<file path="src/rtl/core_pkg.sv">
// Shared AXI constants and loader state encoding.
package core_pkg;

  localparam logic [1:0] AXI_BURST_INCR = 2'b01;
  localparam logic [2:0] AXI_SIZE_4B    = 3'b010;
  localparam logic [1:0] AXI_RESP_OKAY  = 2'b00;

  typedef enum logic [1:0] {
    ST_IDLE,
    ST_AW,
    ST_W,
    ST_B
  } iccm_loader_state_t;

endpackage

</file>
<file path="src/rtl/iccm_loader_if.sv">
// AXI4 write-channel bundle between the loader (master) and the ICCM (slave).
interface iccm_loader_if #(
  parameter int ADDR_W = 32,
  parameter int ID_W   = 4
);
  logic [ADDR_W-1:0] s_axi_awaddr;
  logic [1:0]        s_axi_awburst;
  logic [ID_W-1:0]   s_axi_awid;
  logic [7:0]        s_axi_awlen;
  logic [2:0]        s_axi_awsize;
  logic              s_axi_awvalid;
  logic              s_axi_awready;
  logic [31:0]       s_axi_wdata;
  logic [3:0]        s_axi_wstrb;
  logic              s_axi_wlast;
  logic              s_axi_wvalid;
  logic              s_axi_wready;
  logic [ID_W-1:0]   s_axi_bid;
  logic [1:0]        s_axi_bresp;
  logic              s_axi_bvalid;
  logic              s_axi_bready;

  modport master (
    output s_axi_awaddr, s_axi_awburst, s_axi_awid, s_axi_awlen, s_axi_awsize, s_axi_awvalid,
    input  s_axi_awready,
    output s_axi_wdata, s_axi_wstrb, s_axi_wlast, s_axi_wvalid,
    input  s_axi_wready,
    input  s_axi_bid, s_axi_bresp, s_axi_bvalid,
    output s_axi_bready
  );

  modport slave (
    input  s_axi_awaddr, s_axi_awburst, s_axi_awid, s_axi_awlen, s_axi_awsize, s_axi_awvalid,
    output s_axi_awready,
    input  s_axi_wdata, s_axi_wstrb, s_axi_wlast, s_axi_wvalid,
    output s_axi_wready,
    output s_axi_bid, s_axi_bresp, s_axi_bvalid,
    input  s_axi_bready
  );
endinterface

</file>
<file path="src/rtl/iccm_burst_calc.sv">
// Burst length: min(remaining words, MAX_BURST, words left in the current 4 KB page).
module iccm_burst_calc #(
  parameter int MAX_BURST = 16
) (
  input  logic [9:0]  word_off_i,
  input  logic [15:0] remaining_i,
  output logic [8:0]  beats_o
);
  localparam logic [16:0] MAX_L = 17'(MAX_BURST);

  logic [16:0] room;
  logic [16:0] m;

  // Clamp the remaining count by the burst cap and the distance to the page end.
  always_comb begin
    room = 17'd1024 - {7'd0, word_off_i};
    m    = {1'b0, remaining_i};
    if (m > MAX_L) m = MAX_L;
    if (m > room)  m = room;
    beats_o = m[8:0];
  end
endmodule

</file>
<file path="src/rtl/iccm_loader.sv">
// Boot-time ICCM image loader: packs a word stream into 4 KB-safe AXI INCR
// bursts, checks every write response and holds the core until success.
module iccm_loader
  import core_pkg::*;
#(
  parameter int ADDR_W    = 32,
  parameter int ID_W      = 4,
  parameter int MAX_BURST = 16,
  parameter int AXI_ID    = 0
) (
  input  logic              clk,
  input  logic              reset,
  input  logic              start,
  input  logic [ADDR_W-1:0] base_addr,
  input  logic [15:0]       word_count,
  input  logic [31:0]       src_data,
  input  logic              src_valid,
  output logic              src_ready,
  output logic              busy,
  output logic              done,
  output logic              error,
  output logic              core_hold,
  iccm_loader_if.master     axi
);
  localparam logic [ID_W-1:0] AWID = ID_W'(AXI_ID);

  iccm_loader_state_t state_q, state_d;
  logic [ADDR_W-1:0]  addr_q, addr_d;
  logic [15:0]        rem_q, rem_d;
  logic [8:0]         cnt_q, cnt_d;
  logic               done_q, done_d;
  logic               error_q, error_d;
  logic               hold_q, hold_d;
  logic [8:0]         beats;
  logic [8:0]         len_m1;
  logic               unused_bits;

  assign unused_bits = ^{axi.s_axi_bid, base_addr[1:0]};

  iccm_burst_calc #(.MAX_BURST(MAX_BURST)) u_calc (
    .word_off_i  (addr_q[11:2]),
    .remaining_i (rem_q),
    .beats_o     (beats)
  );

  assign len_m1    = beats - 9'd1;
  assign busy      = (state_q != ST_IDLE);
  assign done      = done_q;
  assign error     = error_q;
  assign core_hold = hold_q;

  // State and bookkeeping registers; reset abandons any load in flight.
  always_ff @(posedge clk or posedge reset) begin
    if (reset) begin
      state_q <= ST_IDLE;
      addr_q  <= '0;
      rem_q   <= '0;
      cnt_q   <= '0;
      done_q  <= 1'b0;
      error_q <= 1'b0;
      hold_q  <= 1'b1;
    end else begin
      state_q <= state_d;
      addr_q  <= addr_d;
      rem_q   <= rem_d;
      cnt_q   <= cnt_d;
      done_q  <= done_d;
      error_q <= error_d;
      hold_q  <= hold_d;
    end
  end

  // Next-state and AXI channel drive; addr advances one word per accepted beat,
  // which leaves it at addr + 4*beats once the burst completes.
  always_comb begin
    state_d = state_q;
    addr_d  = addr_q;
    rem_d   = rem_q;
    cnt_d   = cnt_q;
    done_d  = 1'b0;
    error_d = error_q;
    hold_d  = hold_q;

    axi.s_axi_awaddr  = addr_q;
    axi.s_axi_awburst = AXI_BURST_INCR;
    axi.s_axi_awid    = AWID;
    axi.s_axi_awlen   = 8'd0;
    axi.s_axi_awsize  = AXI_SIZE_4B;
    axi.s_axi_awvalid = 1'b0;
    axi.s_axi_wdata   = src_data;
    axi.s_axi_wstrb   = 4'hF;
    axi.s_axi_wlast   = 1'b0;
    axi.s_axi_wvalid  = 1'b0;
    axi.s_axi_bready  = 1'b0;
    src_ready         = 1'b0;

    case (state_q)
      ST_IDLE: begin
        if (start) begin
          error_d = 1'b0;
          if (word_count != 16'd0) begin
            addr_d  = {base_addr[ADDR_W-1:2], 2'b00};
            rem_d   = word_count;
            state_d = ST_AW;
          end else begin
            done_d = 1'b1;
            hold_d = 1'b0;
          end
        end
      end
      ST_AW: begin
        axi.s_axi_awvalid = 1'b1;
        axi.s_axi_awlen   = len_m1[7:0];
        if (axi.s_axi_awready) begin
          cnt_d   = beats;
          state_d = ST_W;
        end
      end
      ST_W: begin
        axi.s_axi_wvalid = src_valid;
        axi.s_axi_wlast  = (cnt_q == 9'd1);
        src_ready        = axi.s_axi_wready;
        if (src_valid && axi.s_axi_wready) begin
          cnt_d  = cnt_q - 9'd1;
          rem_d  = rem_q - 16'd1;
          addr_d = addr_q + ADDR_W'(4);
          if (cnt_q == 9'd1) state_d = ST_B;
        end
      end
      ST_B: begin
        axi.s_axi_bready = 1'b1;
        if (axi.s_axi_bvalid) begin
          if (axi.s_axi_bresp != AXI_RESP_OKAY) begin
            error_d = 1'b1;
            done_d  = 1'b1;
            state_d = ST_IDLE;
          end else if (rem_q != 16'd0) begin
            state_d = ST_AW;
          end else begin
            done_d  = 1'b1;
            hold_d  = 1'b0;
            state_d = ST_IDLE;
          end
        end
      end
      default: state_d = ST_IDLE;
    endcase
  end
endmodule

</file>
<file path="src/flat_wrapper.sv">
// flat-port wrapper written by rule: the top's interface ports become plain ports
module iccm_loader_flat import core_pkg::*;
#(
  parameter int ADDR_W    = 32,
  parameter int ID_W      = 4,
  parameter int MAX_BURST = 16,
  parameter int AXI_ID    = 0
)
  (clk, reset, start, base_addr, word_count, src_data, src_valid, src_ready, busy, done, error, core_hold, axi_s_axi_awaddr, axi_s_axi_awburst, axi_s_axi_awid, axi_s_axi_awlen, axi_s_axi_awsize, axi_s_axi_awvalid, axi_s_axi_awready, axi_s_axi_wdata, axi_s_axi_wstrb, axi_s_axi_wlast, axi_s_axi_wvalid, axi_s_axi_wready, axi_s_axi_bid, axi_s_axi_bresp, axi_s_axi_bvalid, axi_s_axi_bready);
  iccm_loader_if #(.ADDR_W(ADDR_W), .ID_W(ID_W)) axi_i ();
  input  logic clk;
  input  logic reset;
  input  logic start;
  input  logic [ADDR_W-1:0] base_addr;
  input  logic [15:0] word_count;
  input  logic [31:0] src_data;
  input  logic src_valid;
  output logic src_ready;
  output logic busy;
  output logic done;
  output logic error;
  output logic core_hold;
  output wire logic [$bits(axi_i.s_axi_awaddr)-1:0] axi_s_axi_awaddr;
  output wire logic [$bits(axi_i.s_axi_awburst)-1:0] axi_s_axi_awburst;
  output wire logic [$bits(axi_i.s_axi_awid)-1:0] axi_s_axi_awid;
  output wire logic [$bits(axi_i.s_axi_awlen)-1:0] axi_s_axi_awlen;
  output wire logic [$bits(axi_i.s_axi_awsize)-1:0] axi_s_axi_awsize;
  output wire logic [$bits(axi_i.s_axi_awvalid)-1:0] axi_s_axi_awvalid;
  input wire logic [$bits(axi_i.s_axi_awready)-1:0] axi_s_axi_awready;
  output wire logic [$bits(axi_i.s_axi_wdata)-1:0] axi_s_axi_wdata;
  output wire logic [$bits(axi_i.s_axi_wstrb)-1:0] axi_s_axi_wstrb;
  output wire logic [$bits(axi_i.s_axi_wlast)-1:0] axi_s_axi_wlast;
  output wire logic [$bits(axi_i.s_axi_wvalid)-1:0] axi_s_axi_wvalid;
  input wire logic [$bits(axi_i.s_axi_wready)-1:0] axi_s_axi_wready;
  input wire logic [$bits(axi_i.s_axi_bid)-1:0] axi_s_axi_bid;
  input wire logic [$bits(axi_i.s_axi_bresp)-1:0] axi_s_axi_bresp;
  input wire logic [$bits(axi_i.s_axi_bvalid)-1:0] axi_s_axi_bvalid;
  output wire logic [$bits(axi_i.s_axi_bready)-1:0] axi_s_axi_bready;
  assign axi_s_axi_awaddr = axi_i.s_axi_awaddr;
  assign axi_s_axi_awburst = axi_i.s_axi_awburst;
  assign axi_s_axi_awid = axi_i.s_axi_awid;
  assign axi_s_axi_awlen = axi_i.s_axi_awlen;
  assign axi_s_axi_awsize = axi_i.s_axi_awsize;
  assign axi_s_axi_awvalid = axi_i.s_axi_awvalid;
  assign axi_i.s_axi_awready = axi_s_axi_awready;
  assign axi_s_axi_wdata = axi_i.s_axi_wdata;
  assign axi_s_axi_wstrb = axi_i.s_axi_wstrb;
  assign axi_s_axi_wlast = axi_i.s_axi_wlast;
  assign axi_s_axi_wvalid = axi_i.s_axi_wvalid;
  assign axi_i.s_axi_wready = axi_s_axi_wready;
  assign axi_i.s_axi_bid = axi_s_axi_bid;
  assign axi_i.s_axi_bresp = axi_s_axi_bresp;
  assign axi_i.s_axi_bvalid = axi_s_axi_bvalid;
  assign axi_s_axi_bready = axi_i.s_axi_bready;
  iccm_loader #(.ADDR_W(ADDR_W), .ID_W(ID_W), .MAX_BURST(MAX_BURST), .AXI_ID(AXI_ID)) u_core (.clk(clk), .reset(reset), .start(start), .base_addr(base_addr), .word_count(word_count), .src_data(src_data), .src_valid(src_valid), .src_ready(src_ready), .busy(busy), .done(done), .error(error), .core_hold(core_hold), .axi(axi_i));
endmodule
</file>
<file path="config.mk">
export PLATFORM = ihp-sg13g2
export DESIGN_NAME = iccm_loader_flat
export DESIGN_NICKNAME = d
export VERILOG_FILES = /design/src/rtl/core_pkg.sv /design/src/rtl/iccm_loader_if.sv /design/src/rtl/iccm_burst_calc.sv /design/src/rtl/iccm_loader.sv /design/src/flat_wrapper.sv
export SDC_FILE = /design/constraint.sdc
export NUM_CORES = 1
export LEC_CHECK = 0
export BUFFER_PORTS_ARGS = -buffer_cell sg13g2_buf_2
export CELL_PAD_IN_SITES_DETAIL_PLACEMENT = 1
export CELL_PAD_IN_SITES_GLOBAL_PLACEMENT = 1
export CORE_UTILIZATION = 30
export CTS_BUF_LIST = sg13g2_buf_8
export DETAILED_ROUTE_END_ITERATION = 16
export GPL_TIMING_DRIVEN = 0
export PLACE_DENSITY = 0.68
export SYNTH_ARGS = -nofsm -noshare
export SYNTH_HDL_FRONTEND = slang
export SYNTH_HIERARCHICAL = 1
export SYNTH_SLANG_ARGS = --single-unit
</file>
<file path="constraint.sdc">
create_clock -name clk -period 2.23 [get_ports clk]
set_input_delay 0.1115 -clock clk [delete_from_list [all_inputs] [get_ports clk]]
set_output_delay 0.1115 -clock clk [all_outputs]
set_load 0.01 [all_outputs]
</file>
==> results of run 1 <==
[power by group]
| part | total [W] | switching (W) | internal, W |
|---|---|---|---|
| Clock | 0.000908 | 0.000348 | 0.000559 |
| Sequential | 0.00251 | 0.000363 | 0.00215 |
| Combinational | 0.00310 | 0.00192 | 0.00118 |
| Total | 0.00652 | 0.00263 | 0.00389 |
[worst max-delay path, stage by stage, from the launching register on]
cell	delay (ns)
sg13g2_dfrbpq_2	0.19
sg13g2_buf_8	0.08
sg13g2_buf_2	0.08
sg13g2_or2_1	0.11
sg13g2_a221oi_1	0.14
sg13g2_or4_1	0.15
sg13g2_a21o_1	0.15
sg13g2_mux2_1	0.17
sg13g2_a21o_1	0.13
sg13g2_or4_1	0.23
sg13g2_nor3_2	0.09
sg13g2_nor2b_2	0.13
sg13g2_xnor2_1	0.07
sg13g2_nor2_1	0.07
sg13g2_buf_2	0.09
[through the flow]
step	hold WS [ns]	cells	instance area [um^2]	total power (W)	util
5_1_grt	0.0840	893	10900	0.00696	0.401
3_5_place_dp	0.298	847	10100	0.00540	0.372
3_3_place_gp	0.280	795	9700	0.00508	0.358
6_report	0.0891	893	10900	0.00652	0.401
4_1_cts	0.0826	881	10700	0.00637	0.393
2_1_floorplan	0.207	662	8500	0.00409	-
[Yosys cell counts, drive strengths merged]
master	number	area share
and3	8	0.012
mux2	3	0.0065
tiehi	1	0.00087
and4	4	0.0069
or4	8	0.014
nor4	18	0.027
xnor2	4	0.0069
nand2	24	0.021
tielo	2	0.0017
nand3b	2	0.0030
nand2b	15	0.016
nor2b	10	0.011
a21oi	47	0.051
buf	102	0.10
nor2	42	0.037
nor3	20	0.024
nand4	23	0.030
inv	44	0.029
o21ai	105	0.11
a221oi	8	0.014
a21o	12	0.018
xor2	4	0.0069
and2	15	0.016
or3	3	0.0045
mux4	1	0.0045
nand3	26	0.028
a22oi	31	0.040
or2	4	0.0043
dfrbpq	60	0.35
[timing repair]
item	CTS	global route
setup buffers	14	12
setup endpoints to repair	4	7
pin swaps	10	10
gates resized for setup	13	22
[routing by layer]
metal   vias to the layer above  GRT usage  part of all wire
Metal1                     2763          -                 -
Metal2                     2816      0.249              0.51
Metal3                      173      0.163              0.46
Metal4                        2   0.000757             0.030
Metal5                        -          0           0.00051
[placed cells by master, fill, tap and decap left out, drive strengths merged]
cell	netlist	routed
nand2b	15	15
xnor2	4	4
buf	102	329
inv	44	48
nor2b	10	10
nor2	42	42
nor4	18	18
a21oi	47	47
mux2	3	3
a22oi	31	31
xor2	4	4
and2	15	15
nand4	23	23
tielo	2	13
or2	4	4
or4	8	8
nand3	26	26
and4	4	4
a21o	12	12
tiehi	1	6
and3	8	8
or3	3	3
a221oi	8	8
nor3	20	20
nand3b	2	2
nand2	24	24
o21ai	105	105
mux4	1	1
dfrbpq	60	60
[layout make-up]
type / instances / share of cell area
multi-input combinational: 437 / 0.406
timing repair buffer: 211 / 0.172
inverter: 44 / 0.0221
sequential: 60 / 0.272
tie: 19 / 0.0127
buffer: 101 / 0.0769
clock inverter: 4 / 0.00201
clock buffer: 17 / 0.0369
[final timing paths]
| check | endpoint | cells after the start |
|---|---|---|
| min in group asynchronous | u_core/rem_q[3] | 3 |
| min | u_core/done | 3 |
| max | axi_s_axi_awlen[7] | 14 |
| min reg2reg | u_core/core_hold | 2 |
| max in group asynchronous | u_core/axi.s_axi_awaddr[11] | 5 |
| max reg2reg | u_core/rem_q[2] | 10 |
[cell families after synthesis]
family	after synthesis
buffers and inverters	146
other	3
AOI/OAI and AO/OA	203
muxes	4
DFF	60
xor gates and xnor gates	8
and+or+nand+nor	222
[sequential cells by signal, summed over array words and instances, names as in the netlist]
register / cells
u_core/rem_q: 16
u_core/core_hold: 1
u_core/cnt_q: 9
u_core/error: 1
u_core/axi.s_axi_awaddr: 30
u_core/state_q: 2
u_core/done: 1
==> results.txt, run 1 <==
----------------------------------------------------
[Status]
  Status ... complete, but fails checks
  Violations in the final reports ... fanout limit, setup timing

[Routing]
  Routed Metal4 length ... about 950 um
  Drt first pass iters ... 5
  Sum of routed wire length over all layers ... between 30 and 40 mm
  First DRT Iteration DRCs ... 535
  Detail Route Antenna Nets ... 0
  DR vias ... between 5000 and 6000
  Detail Route Metal3 WL ... between 10 and 15 mm
  Vias per cell ... 6.44
  Mean routed wirelength per cell ... 34.9 um
  Metal2 layer wirelength in the final routing ... 15.9 mm
  Number of design rule violations left after detail routing ... 0

[Critical path]
  Data required time at the worst endpoint ... 2.12 ns
  Arrival @ worst endpoint ... about 2.1 ns
  Launching element type of the critical path ... flop
  Reg-to-Reg Start ... u_core/state_q[1]
  Worst setup EP type ... output port
  Launching instance or port of the critical path ... u_core/axi.s_axi_awaddr[2]
  Kind of critical path ... flop to output port
  Crit-path max FO ... 5
  Minimum setup slack among reg-to-reg paths ... around 0.23 ns

[Final layout]
  Synth-to-layout area growth ... 29.5%
  Combined area of the multi-input logic cells ... 0.00440 mm^2
  Final #Nets ... slightly below 1000
  Share of post-route cells with drive strength above 1 ... 0.235
  Number of inserted diodes ... 0
  FF/Latch Area ... roughly 0.003 mm^2
  Filler Cell Count ... slightly above 2000

[Timing]
  Unrepaired setup endpoints after global routing ... yes
  Transition time at the pin with the least slew margin ... 0.478 ns
  Hold violation count in the final report ... 0
  Crit path time final ... between 2 and 2.5 ns
  Pins over their slew limit ... 0
  Post-route worst setup slack ... -0.00731 ns
  Layout Skew ... slightly above 0.006 ns
  Number of max-fanout violations in the final report ... 1
  Sum of negative setup slack ... -0.00731 ns
  Headroom to the max-slew limit ... 0.809
  Fin crit share ... 1.00
  Final setup viols ... 1
  FMAX ... about 0.45 GHz

[Clock network]
  Post-CTS Hold Buffers ... 0
  Latest clock arrival within the worst-skew pair ... 0.23 ns
  Clock Sink Count ... 60
  Clock Pin Slew Worst Setup and Hold Paths ... 0.03 ns
  TritonCTS clock tree ... built
  Master cell of the clock root buffer ... sg13g2_buf_8
  CTS Buffer Depth ... 2
  Max H-tree Level ... 4
  Number of buffers inserted during clock tree synthesis ... 17

[Floorplan]
  Core region area ... 0.0271 mm^2
  Die area ... around 0.041 mm^2
  Tap Cells ... 0
  Horizontal die dimension ... about 200 um
  Top-level port count ... around 190
  Vertical extent of the die ... between 200 and 250 um
  Initial cell density of the core ... 0.309
  Site row count ... 43

[Global routing]
  Grt ovf ... 0
  Via count of the first global-routing pass ... 5980
  Number of antenna violations at the first check in global routing ... 0
  Wire length of the first global-routing pass ... around 46 mm
  Pin count of the biggest net entering global routing ... 17
  Total routing resource utilization after global routing ... 0.101

[Place]
  Setup Slack @ Placement ... -0.0975 ns
  Routability congestion estimate from global placement ... approximately 0.7
  DP Wirelength ... about 25 mm
  Count of buffers inserted at the top-level ports ... about 130

[Synth]
  XOR/XNOR share of the synthesized area ... 0.0139
  Synth Area per Inst ... ~13 um^2
  Post-synthesis simple-gate area fraction ... 0.256
  Yosys warnings ... 5
  Main combinational cell family by area after synthesis ... simple AND/OR/NAND/NOR gates
  Number of library cell types mapped by synthesis ... 38
  Number of instances in the synthesized netlist ... between 600 and 700
  Mux contribution to synthesized area ... 0.0110
  Area fraction in compound gates after synthesis ... 0.237
  Area of the mapped netlist ... approximately 0.0084 mm^2
  Share of the yosys chip area belonging to registers ... 0.351
  Post-synthesis sequential element count ... 60

[Power]
  Lkg Pwr ... just under 1000 nW
  Ratio of total power to cell area ... between 600 and 700 mW/mm^2
  Max VDD drop ... about 6.5 mV

[Worst hold path]
  Type of the worst min-delay path ... input port to flop
  Critical hold path startpoint ... start

[Flow run]
  Maxcap violations ... 0

----------------------------------------------------
Note: power is estimated with default switching activity, not from simulation.
==> inputs of run 2 (changes only) <==
CORE_UTILIZATION = 35   (was 30)
PLACE_DENSITY = 0.8   (was 0.68)
clock period = 2.01 ns   (was 2.23 ns; I/O delays follow)
==> run 2 against run 1 <==
Against the previous run:
- the run still ends with fanout limit, setup timing unresolved
- global-route usage is 0.75 points higher
- setup slack worse by 0.20 ns
- core utilization is 6.9 points higher
- final cell count is 1.3% higher
- critical endpoint unchanged
- largest power group unchanged
==> results.txt, run 2 (same netlist as run 1, synthesis figures left out) <==
----------------------------------------------------
[Clock network]
  Master cell of the clock root buffer ... sg13g2_buf_8 (unchanged)
  Max H-tree Level ... 4 (unchanged)
  Clock Pin Slew Worst Setup and Hold Paths ... 0.03 ns (about the same)
  Number of buffers inserted during clock tree synthesis ... 17 (unchanged)
  Latest clock arrival within the worst-skew pair ... 0.23 ns (about the same)
  Clock Sink Count ... 60 (unchanged)
  CTS Buffer Depth ... 2 (unchanged)
  TritonCTS clock tree ... built (unchanged)

[Floorplan]
  Vertical extent of the die ... 190 um (was 202 um)
  Core region area ... 0.0233 mm^2 (was 0.0271 mm^2)
  Die area ... 0.0360 mm^2 (was 0.0409 mm^2)
  Site row count ... 40 (was 43)
  Tap Cells ... 0 (unchanged)
  Horizontal die dimension ... 190 um (was 202 um)
  Initial cell density of the core ... 0.360 (was 0.309)
  Top-level port count ... 187 (unchanged)

[Final layout]
  Final #Nets ... 996 (was 984)
  Max FFs per register ... 30 (unchanged)
  Commonest cells after routing, fill and taps aside ... sg13g2_buf_2, sg13g2_buf_1, sg13g2_o21ai_1 (unchanged)
  Number of inserted diodes ... 0 (unchanged)
  Share of post-route cells with drive strength above 1 ... 0.238 (was 0.235)
  Final cell count without fillers ... 905 (was 893)
  Synth-to-layout area growth ... 30.7% (was 29.5%)

[Routing]
  Sum of routed wire length over all layers ... 29.3 mm (was 31.2 mm)
  First DRT Iteration DRCs ... 453 (was 535)
  Number of design rule violations left after detail routing ... 0 (unchanged)
  Vias per cell ... 6.34 (was 6.44)
  Detail Route Antenna Nets ... 0 (unchanged)
  Mean routed wirelength per cell ... 32.4 um (was 34.9 um)
  DR vias ... 5741 (was 5754)
  Drt first pass iters ... 5 (unchanged)

[Critical path]
  Destination of the worst register-to-register timing path ... u_core/rem_q[12] (was u_core/rem_q[2])
  Minimum setup slack among reg-to-reg paths ... 0.13 ns (was 0.23 ns)
  Data required time at the worst endpoint ... 1.91 ns (was 2.12 ns)
  Kind of critical path ... flop to output port (unchanged)
  Worst setup EP type ... output port (unchanged)
  Launching element type of the critical path ... flop (unchanged)
  Arrival @ worst endpoint ... 2.12 ns (was 2.13 ns)
  Critical path capture point ... axi_s_axi_awlen[7] (unchanged)
  Reg-to-Reg Start ... u_core/rem_q[1] (was u_core/state_q[1])
  Crit-path max FO ... 8 (was 5)
  Launching instance or port of the critical path ... u_core/axi.s_axi_awaddr[4] (was u_core/axi.s_axi_awaddr[2])
  R2r worst-path depth ... 10 (unchanged)

[Power]
  Total internal power ... 0.00435 W (was 0.00389 W)
  Clock power share ... 0.139 (about the same)
  Proportion of total power due to net switching ... 0.396 (was 0.403)
  NetSw ... 0.00285 W (was 0.00263 W)
  Lkg Pwr ... 737 nW (was 976 nW)
  Portion of total power attributed to sequential cells ... 0.384 (was 0.385)
  Comb power frac ... 0.477 (was 0.476)
  Max VDD drop ... 9.01 mV (was 6.50 mV)
  Ratio of total power to cell area ... 658 mW/mm^2 (was 601 mW/mm^2)

[Status]
  Violations in the final reports ... fanout limit, setup timing (unchanged)
  Status ... complete, but fails checks (unchanged)

[Timing]
  Crit path time final ... around 2.2 ns
  Pins over their slew limit ... 0 (unchanged)
  FMAX ... between 0.4 and 0.5 GHz
  Hold violation count in the final report ... 0 (unchanged)
  Post-route worst setup slack ... -0.208 ns (was -0.00731 ns)
  Transition time at the pin with the least slew margin ... 0.359 ns (was 0.478 ns)
  Number of max-fanout violations in the final report ... 1 (unchanged)
  Layout Skew ... 0.00396 ns (was 0.00609 ns)
  Unrepaired setup endpoints after global routing ... yes (unchanged)
  Fin crit share ... 1.10
  Final setup viols ... 5 (was 1)
  Headroom to the max-slew limit ... 0.857 (was 0.809)

[Flow run]
  Maxcap violations ... 0 (unchanged)

[Place]
  Cell count after placement ... 848 (was 847)
  DP Wirelength ... 23.2 mm (was 25.3 mm)
  Routability congestion estimate from global placement ... 0.621 (was 0.698)
  Setup Slack @ Placement ... -0.311 ns (was -0.0975 ns)
  Count of buffers inserted at the top-level ports ... 133 (unchanged)

[Global routing]
  Grt ovf ... 0 (unchanged)
  Pin count of the biggest net entering global routing ... 17 (unchanged)
  Number of antenna violations at the first check in global routing ... 0 (unchanged)
  Via count of the first global-routing pass ... 5898 (was 5980)
  Wire length of the first global-routing pass ... 44.0 mm (was 46.4 mm)
  Total routing resource utilization after global routing ... 0.108 (was 0.101)

[Worst hold path]
  Critical hold path startpoint ... start (unchanged)
  Type of the worst min-delay path ... input port to flop (unchanged)

----------------------------------------------------
run 2: changes by cell type in the layout (fill, tap and decap cells not counted):
cell / change
sg13g2_a21oi_2: +1
sg13g2_a21oi_1: -1
sg13g2_dfrbpq_2: +2
sg13g2_nor2b_2: +1
sg13g2_nor2_2: +1
sg13g2_nor4_2: -1
sg13g2_buf_1: +11
sg13g2_buf_2: +1
sg13g2_nor2b_1: -1
sg13g2_nor2_1: -1
sg13g2_nor4_1: +1
sg13g2_dfrbpq_1: -2
run 2: critical path, stage by stage (launching register included):
cell and delay [ns]:
sg13g2_dfrbpq_2 0.19, sg13g2_buf_8 0.08, sg13g2_nor3_2 0.15, sg13g2_buf_1 0.11, sg13g2_nor2b_2 0.13, sg13g2_o21ai_1 0.10
sg13g2_a21o_1 0.19, sg13g2_mux2_1 0.14, sg13g2_a21o_1 0.13, sg13g2_or4_1 0.24, sg13g2_nor3_2 0.09, sg13g2_nor2b_2 0.13
sg13g2_xnor2_1 0.08, sg13g2_nor2_2 0.06, sg13g2_buf_2 0.09
run 2: timing repair:
item,in CTS,in global routing
hold buffers,0,0
endpoints found under the setup margin,13,32
setup buffers,26,14
gates resized for setup,29,14
pin swaps,11,14
run 2: cell type report:
class / instances / area (um^2)
inverter: 44 / 240
clock buffer: 17 / 401
tie: 19 / 138
clock inverter: 4 / 21.8
multi-input combinational: 437 / 4410
timing repair buffer: 223 / 1950
fill: 1759 / 12300
sequential: 60 / 2960
buffer: 101 / 836
run 2: power groups by stage:
stage               registers [W]  clock network, W  logic [W]
global placement          0.00283                 0    0.00278
floorplan                 0.00276                 0    0.00178
CTS                       0.00276           0.00100    0.00331
detailed placement        0.00275                 0    0.00317
global route              0.00282           0.00105    0.00379
finish                    0.00277           0.00100    0.00343
run 2: how the worst min path moves through the flow:
stage | to | cells after the start
finish | u_core/done | 3
global route | u_core/done | 3
CTS | u_core/done | 3
detailed placement | u_core/core_hold | 2
global placement | u_core/core_hold | 2
floorplan | u_core/done | 2
run 2: metal layers:
metal / global-route usage / routed length (um) / up-vias
Metal5: 0 / 47 / -
Metal4: 0.00111 / 1380 / 6
Metal3: 0.177 / 13500 / 215
Metal2: 0.264 / 14400 / 2728
Metal1: - / - / 2792
run 2: through the flow:
step,hold WS [ns],utilization,cell area [um^2],TNS [ns],total power (W)
5_1_grt,0.0620,0.470,10900,-1.68,0.00766
6_report,0.0738,0.470,10900,-0.716,0.00720
2_1_floorplan,0.196,-,8500,0,0.00454
3_3_place_gp,0.282,0.416,9700,-0.565,0.00561
3_5_place_dp,0.290,0.433,10100,-0.646,0.00591
4_1_cts,0.0582,0.464,10800,-0.280,0.00708
==> inputs of run 3 (changes only) <==
PLACE_DENSITY = unset   (was 0.8)
PLACE_DENSITY_LB_ADDON = 0.15   (was unset)
SETUP_SLACK_MARGIN = 0.4   (was unset)
==> run 3 against run 2 <==
Against the previous run:
- first-iteration DRC count up 5.1%
- sequential share of layout area down 0.95 points
- routed wire length grew 6.0%
- critical path depth is the same
- clock power about the same
- critical endpoint is now axi_s_axi_awlen[4]
- register-to-register slack better by 0.26 ns
- the run still ends with fanout limit, setup timing unresolved
- via count is 1.7% higher
- clock skew barely moved
- core utilization is 1.9 points higher
- fmax rose by 2.8%
- die area unchanged
- final cell count rose by 0.88%
==> results.txt, run 3 (same netlist as run 1, synthesis figures left out) <==
----------------------------------------------------
[Power]
  Ratio of total power to cell area ... 670 mW/mm^2 (was 658 mW/mm^2)
  NetSw ... 0.00300 W (was 0.00285 W)
  Comb power frac ... 0.504 (was 0.477)
  Overall power after layout ... 0.00763 W (was 0.00720 W)
  Portion of total power attributed to sequential cells ... 0.365 (was 0.384)
  Max VDD drop ... 11.0 mV (was 9.01 mV)
  Total internal power ... 0.00464 W (was 0.00435 W)
  Proportion of total power due to net switching ... 0.393 (was 0.396)
  Lkg Pwr ... 721 nW (was 737 nW)
  Clock power share ... 0.132 (was 0.139)

[Final layout]
  Post-layout util ... 0.489 (was 0.470)
  Final cell count without fillers ... 913 (was 905)
  Share of post-route cells with drive strength above 1 ... 0.302 (was 0.238)
  Synth-to-layout area growth ... 35.9% (was 30.7%)
  Most common library cell in the layout ignoring fill and taps ... sg13g2_buf_2
  Max FFs per register ... 30 (unchanged)
  Final #Nets ... 1004 (was 996)
  Commonest cells after routing, fill and taps aside ... sg13g2_buf_2, sg13g2_buf_1, sg13g2_o21ai_1 (unchanged)
  Number of inserted diodes ... 0 (unchanged)

[Critical path]
  Arrival @ worst endpoint ... 2.06 ns (was 2.12 ns)
  Crit-path max FO ... 3 (was 8)
  Kind of critical path ... flop to output port (unchanged)
  Launching element type of the critical path ... flop (unchanged)
  Data required time at the worst endpoint ... 1.91 ns (about the same)
  R2r worst-path depth ... 9 (was 10)
  Worst setup EP type ... output port (unchanged)

[Floorplan]
  Site row count ... 40 (unchanged)
  Core region area ... 0.0233 mm^2 (unchanged)
  Tap Cells ... 0 (unchanged)
  Initial cell density of the core ... 0.360 (unchanged)
  Top-level port count ... 187 (unchanged)
  Horizontal die dimension ... 190 um (unchanged)
  Die area ... 0.0360 mm^2 (unchanged)
  Vertical extent of the die ... 190 um (unchanged)

[Place]
  DP Wirelength ... 24.1 mm (was 23.2 mm)
  Count of buffers inserted at the top-level ports ... 133 (unchanged)
  Cell count after placement ... 848 (unchanged)
  Routability congestion estimate from global placement ... 0.644 (was 0.621)
  Setup Slack @ Placement ... -0.226 ns (was -0.311 ns)

[Routing]
  Sum of routed wire length over all layers ... 31.1 mm (was 29.3 mm)
  Drt first pass iters ... 5 (unchanged)
  Detail Route Metal3 WL ... 14.1 mm (was 13.5 mm)
  Routed Metal4 length ... 1.17 mm (was 1.38 mm)
  Mean routed wirelength per cell ... 34.0 um (was 32.4 um)
  Detail Route Antenna Nets ... 0 (unchanged)
  Metal2 layer wirelength in the final routing ... 15.8 mm (was 14.4 mm)
  DR vias ... 5837 (was 5741)
  Number of design rule violations left after detail routing ... 0 (unchanged)
  Vias per cell ... 6.39 (was 6.34)
  First DRT Iteration DRCs ... 476 (was 453)

[Status]
  Status ... complete, but fails checks (unchanged)
  Violations in the final reports ... fanout limit, setup timing (unchanged)

[Global routing]
  Pin count of the biggest net entering global routing ... 17 (unchanged)
  Grt ovf ... 0 (unchanged)
  Via count of the first global-routing pass ... 5981 (was 5898)
  Number of antenna violations at the first check in global routing ... 0 (unchanged)
  Total routing resource utilization after global routing ... 0.114 (was 0.108)
  Wire length of the first global-routing pass ... 45.6 mm (was 44.0 mm)

[Clock network]
  Master cell of the clock root buffer ... sg13g2_buf_8 (unchanged)
  Clock Pin Slew Worst Setup and Hold Paths ... 0.03 ns (about the same)
  Max H-tree Level ... 4 (unchanged)
  TritonCTS clock tree ... built (unchanged)
  Clock Sink Count ... 60 (unchanged)
  Post-CTS Hold Buffers ... 0 (unchanged)
  Number of buffers inserted during clock tree synthesis ... 17 (unchanged)
  Latest clock arrival within the worst-skew pair ... 0.23 ns (about the same)
  CTS Buffer Depth ... 2 (unchanged)

[Timing]
  Crit path time final ... 2.16 ns (was 2.22 ns)
  Headroom to the max-slew limit ... 0.851 (was 0.857)
  Number of max-fanout violations in the final report ... 1 (unchanged)
  FMAX ... 0.463 GHz (was 0.451 GHz)
  Fin crit share ... 1.07 (was 1.10)
  Final setup viols ... 5 (unchanged)
  Transition time at the pin with the least slew margin ... 0.374 ns (was 0.359 ns)
  Post-route worst setup slack ... -0.148 ns (was -0.208 ns)
  Worst hold margin ... 0.0847 ns (was 0.0738 ns)
  Layout Skew ... 0.00423 ns (was 0.00396 ns)
  Unrepaired setup endpoints after global routing ... yes (unchanged)
  Pins over their slew limit ... 0 (unchanged)
  Hold violation count in the final report ... 0 (unchanged)

[Worst hold path]
  Worst hold path cell count ... 3 (unchanged)
  Type of the worst min-delay path ... input port to flop (unchanged)

[Flow run]
  Maxcap violations ... 0 (unchanged)

----------------------------------------------------
[run 3: changes by cell type in the layout (fill, tap and decap cells not counted), sizes merged]
cell | previous run | this run
buf | 341 | 349
[run 3: per-stage QoR]
step	area [um^2]	setup TNS, ns
floorplan	8520	0
global placement	9730	-0.157
detailed placement	10100	-0.623
CTS	11000	-0.462
global route	11400	-1.04
finish	11400	-0.521
[run 3: area by class of cell]
class                   instances  area, um^2
inverters                      44         240
fillers                      1732       11900
clock inverters                 4        21.8
multi-input cells             437        4440
tie cells                      19         138
flip-flops and latches         60        2970
clock buffers                  17         401
repair buffers                230        2280
plain buffers                 102         902
[run 3: final timing paths]
check / from / endpoint / slack, ns
max in group asynchronous: reset / u_core/axi.s_axi_awaddr[5] / 1.21
worst max register to register: u_core/rem_q[1] / u_core/rem_q[14] / 0.39
worst min register to register: u_core/core_hold / u_core/core_hold / 0.30
min in group asynchronous: reset / u_core/axi.s_axi_awaddr[7] / 0.46
worst max-delay path: u_core/rem_q[1] / axi_s_axi_awlen[4] / -0.15
worst min-delay path: axi_s_axi_bvalid / u_core/error / 0.08
[run 3: layer usage]
layer / share of wire / GRT usage / vias to the layer above
Metal1: - / - / 2814
Metal2: 0.51 / 0.279 / 2823
Metal3: 0.45 / 0.182 / 196
Metal4: 0.038 / 0.00384 / 4
Metal5: 0.0015 / 0 / -
[run 3: power groups by stage]
stage | sequential, W | clock (W) | combinational [W]
after detailed placement | 0.00275 | 0 | 0.00324
final | 0.00278 | 0.00101 | 0.00384
after CTS | 0.00276 | 0.00102 | 0.00355
after floorplan | 0.00276 | 0 | 0.00179
after global placement | 0.00283 | 0 | 0.00280
after global routing | 0.00284 | 0.00107 | 0.00418
[run 3: critical path: stages, from the launching register on]
cell and delay (ns):
sg13g2_dfrbpq_2 0.19, sg13g2_buf_8 0.07, sg13g2_or3_1 0.14, sg13g2_a221oi_1 0.14, sg13g2_or4_1 0.15, sg13g2_a21o_1 0.14
sg13g2_mux2_1 0.18, sg13g2_a21o_1 0.13, sg13g2_or4_1 0.18, sg13g2_buf_8 0.09, sg13g2_buf_1 0.07, sg13g2_buf_8 0.08
sg13g2_xor2_1 0.10, sg13g2_nor2_1 0.08, sg13g2_buf_2 0.09
[run 3: timing repair]
action | 4_1_cts | 5_1_grt
setup endpoints to repair | 66 | 65
gates resized for setup | 77 | 49
gates cloned | 0 | 0
setup buffers | 29 | 15
pin swaps | 17 | 20
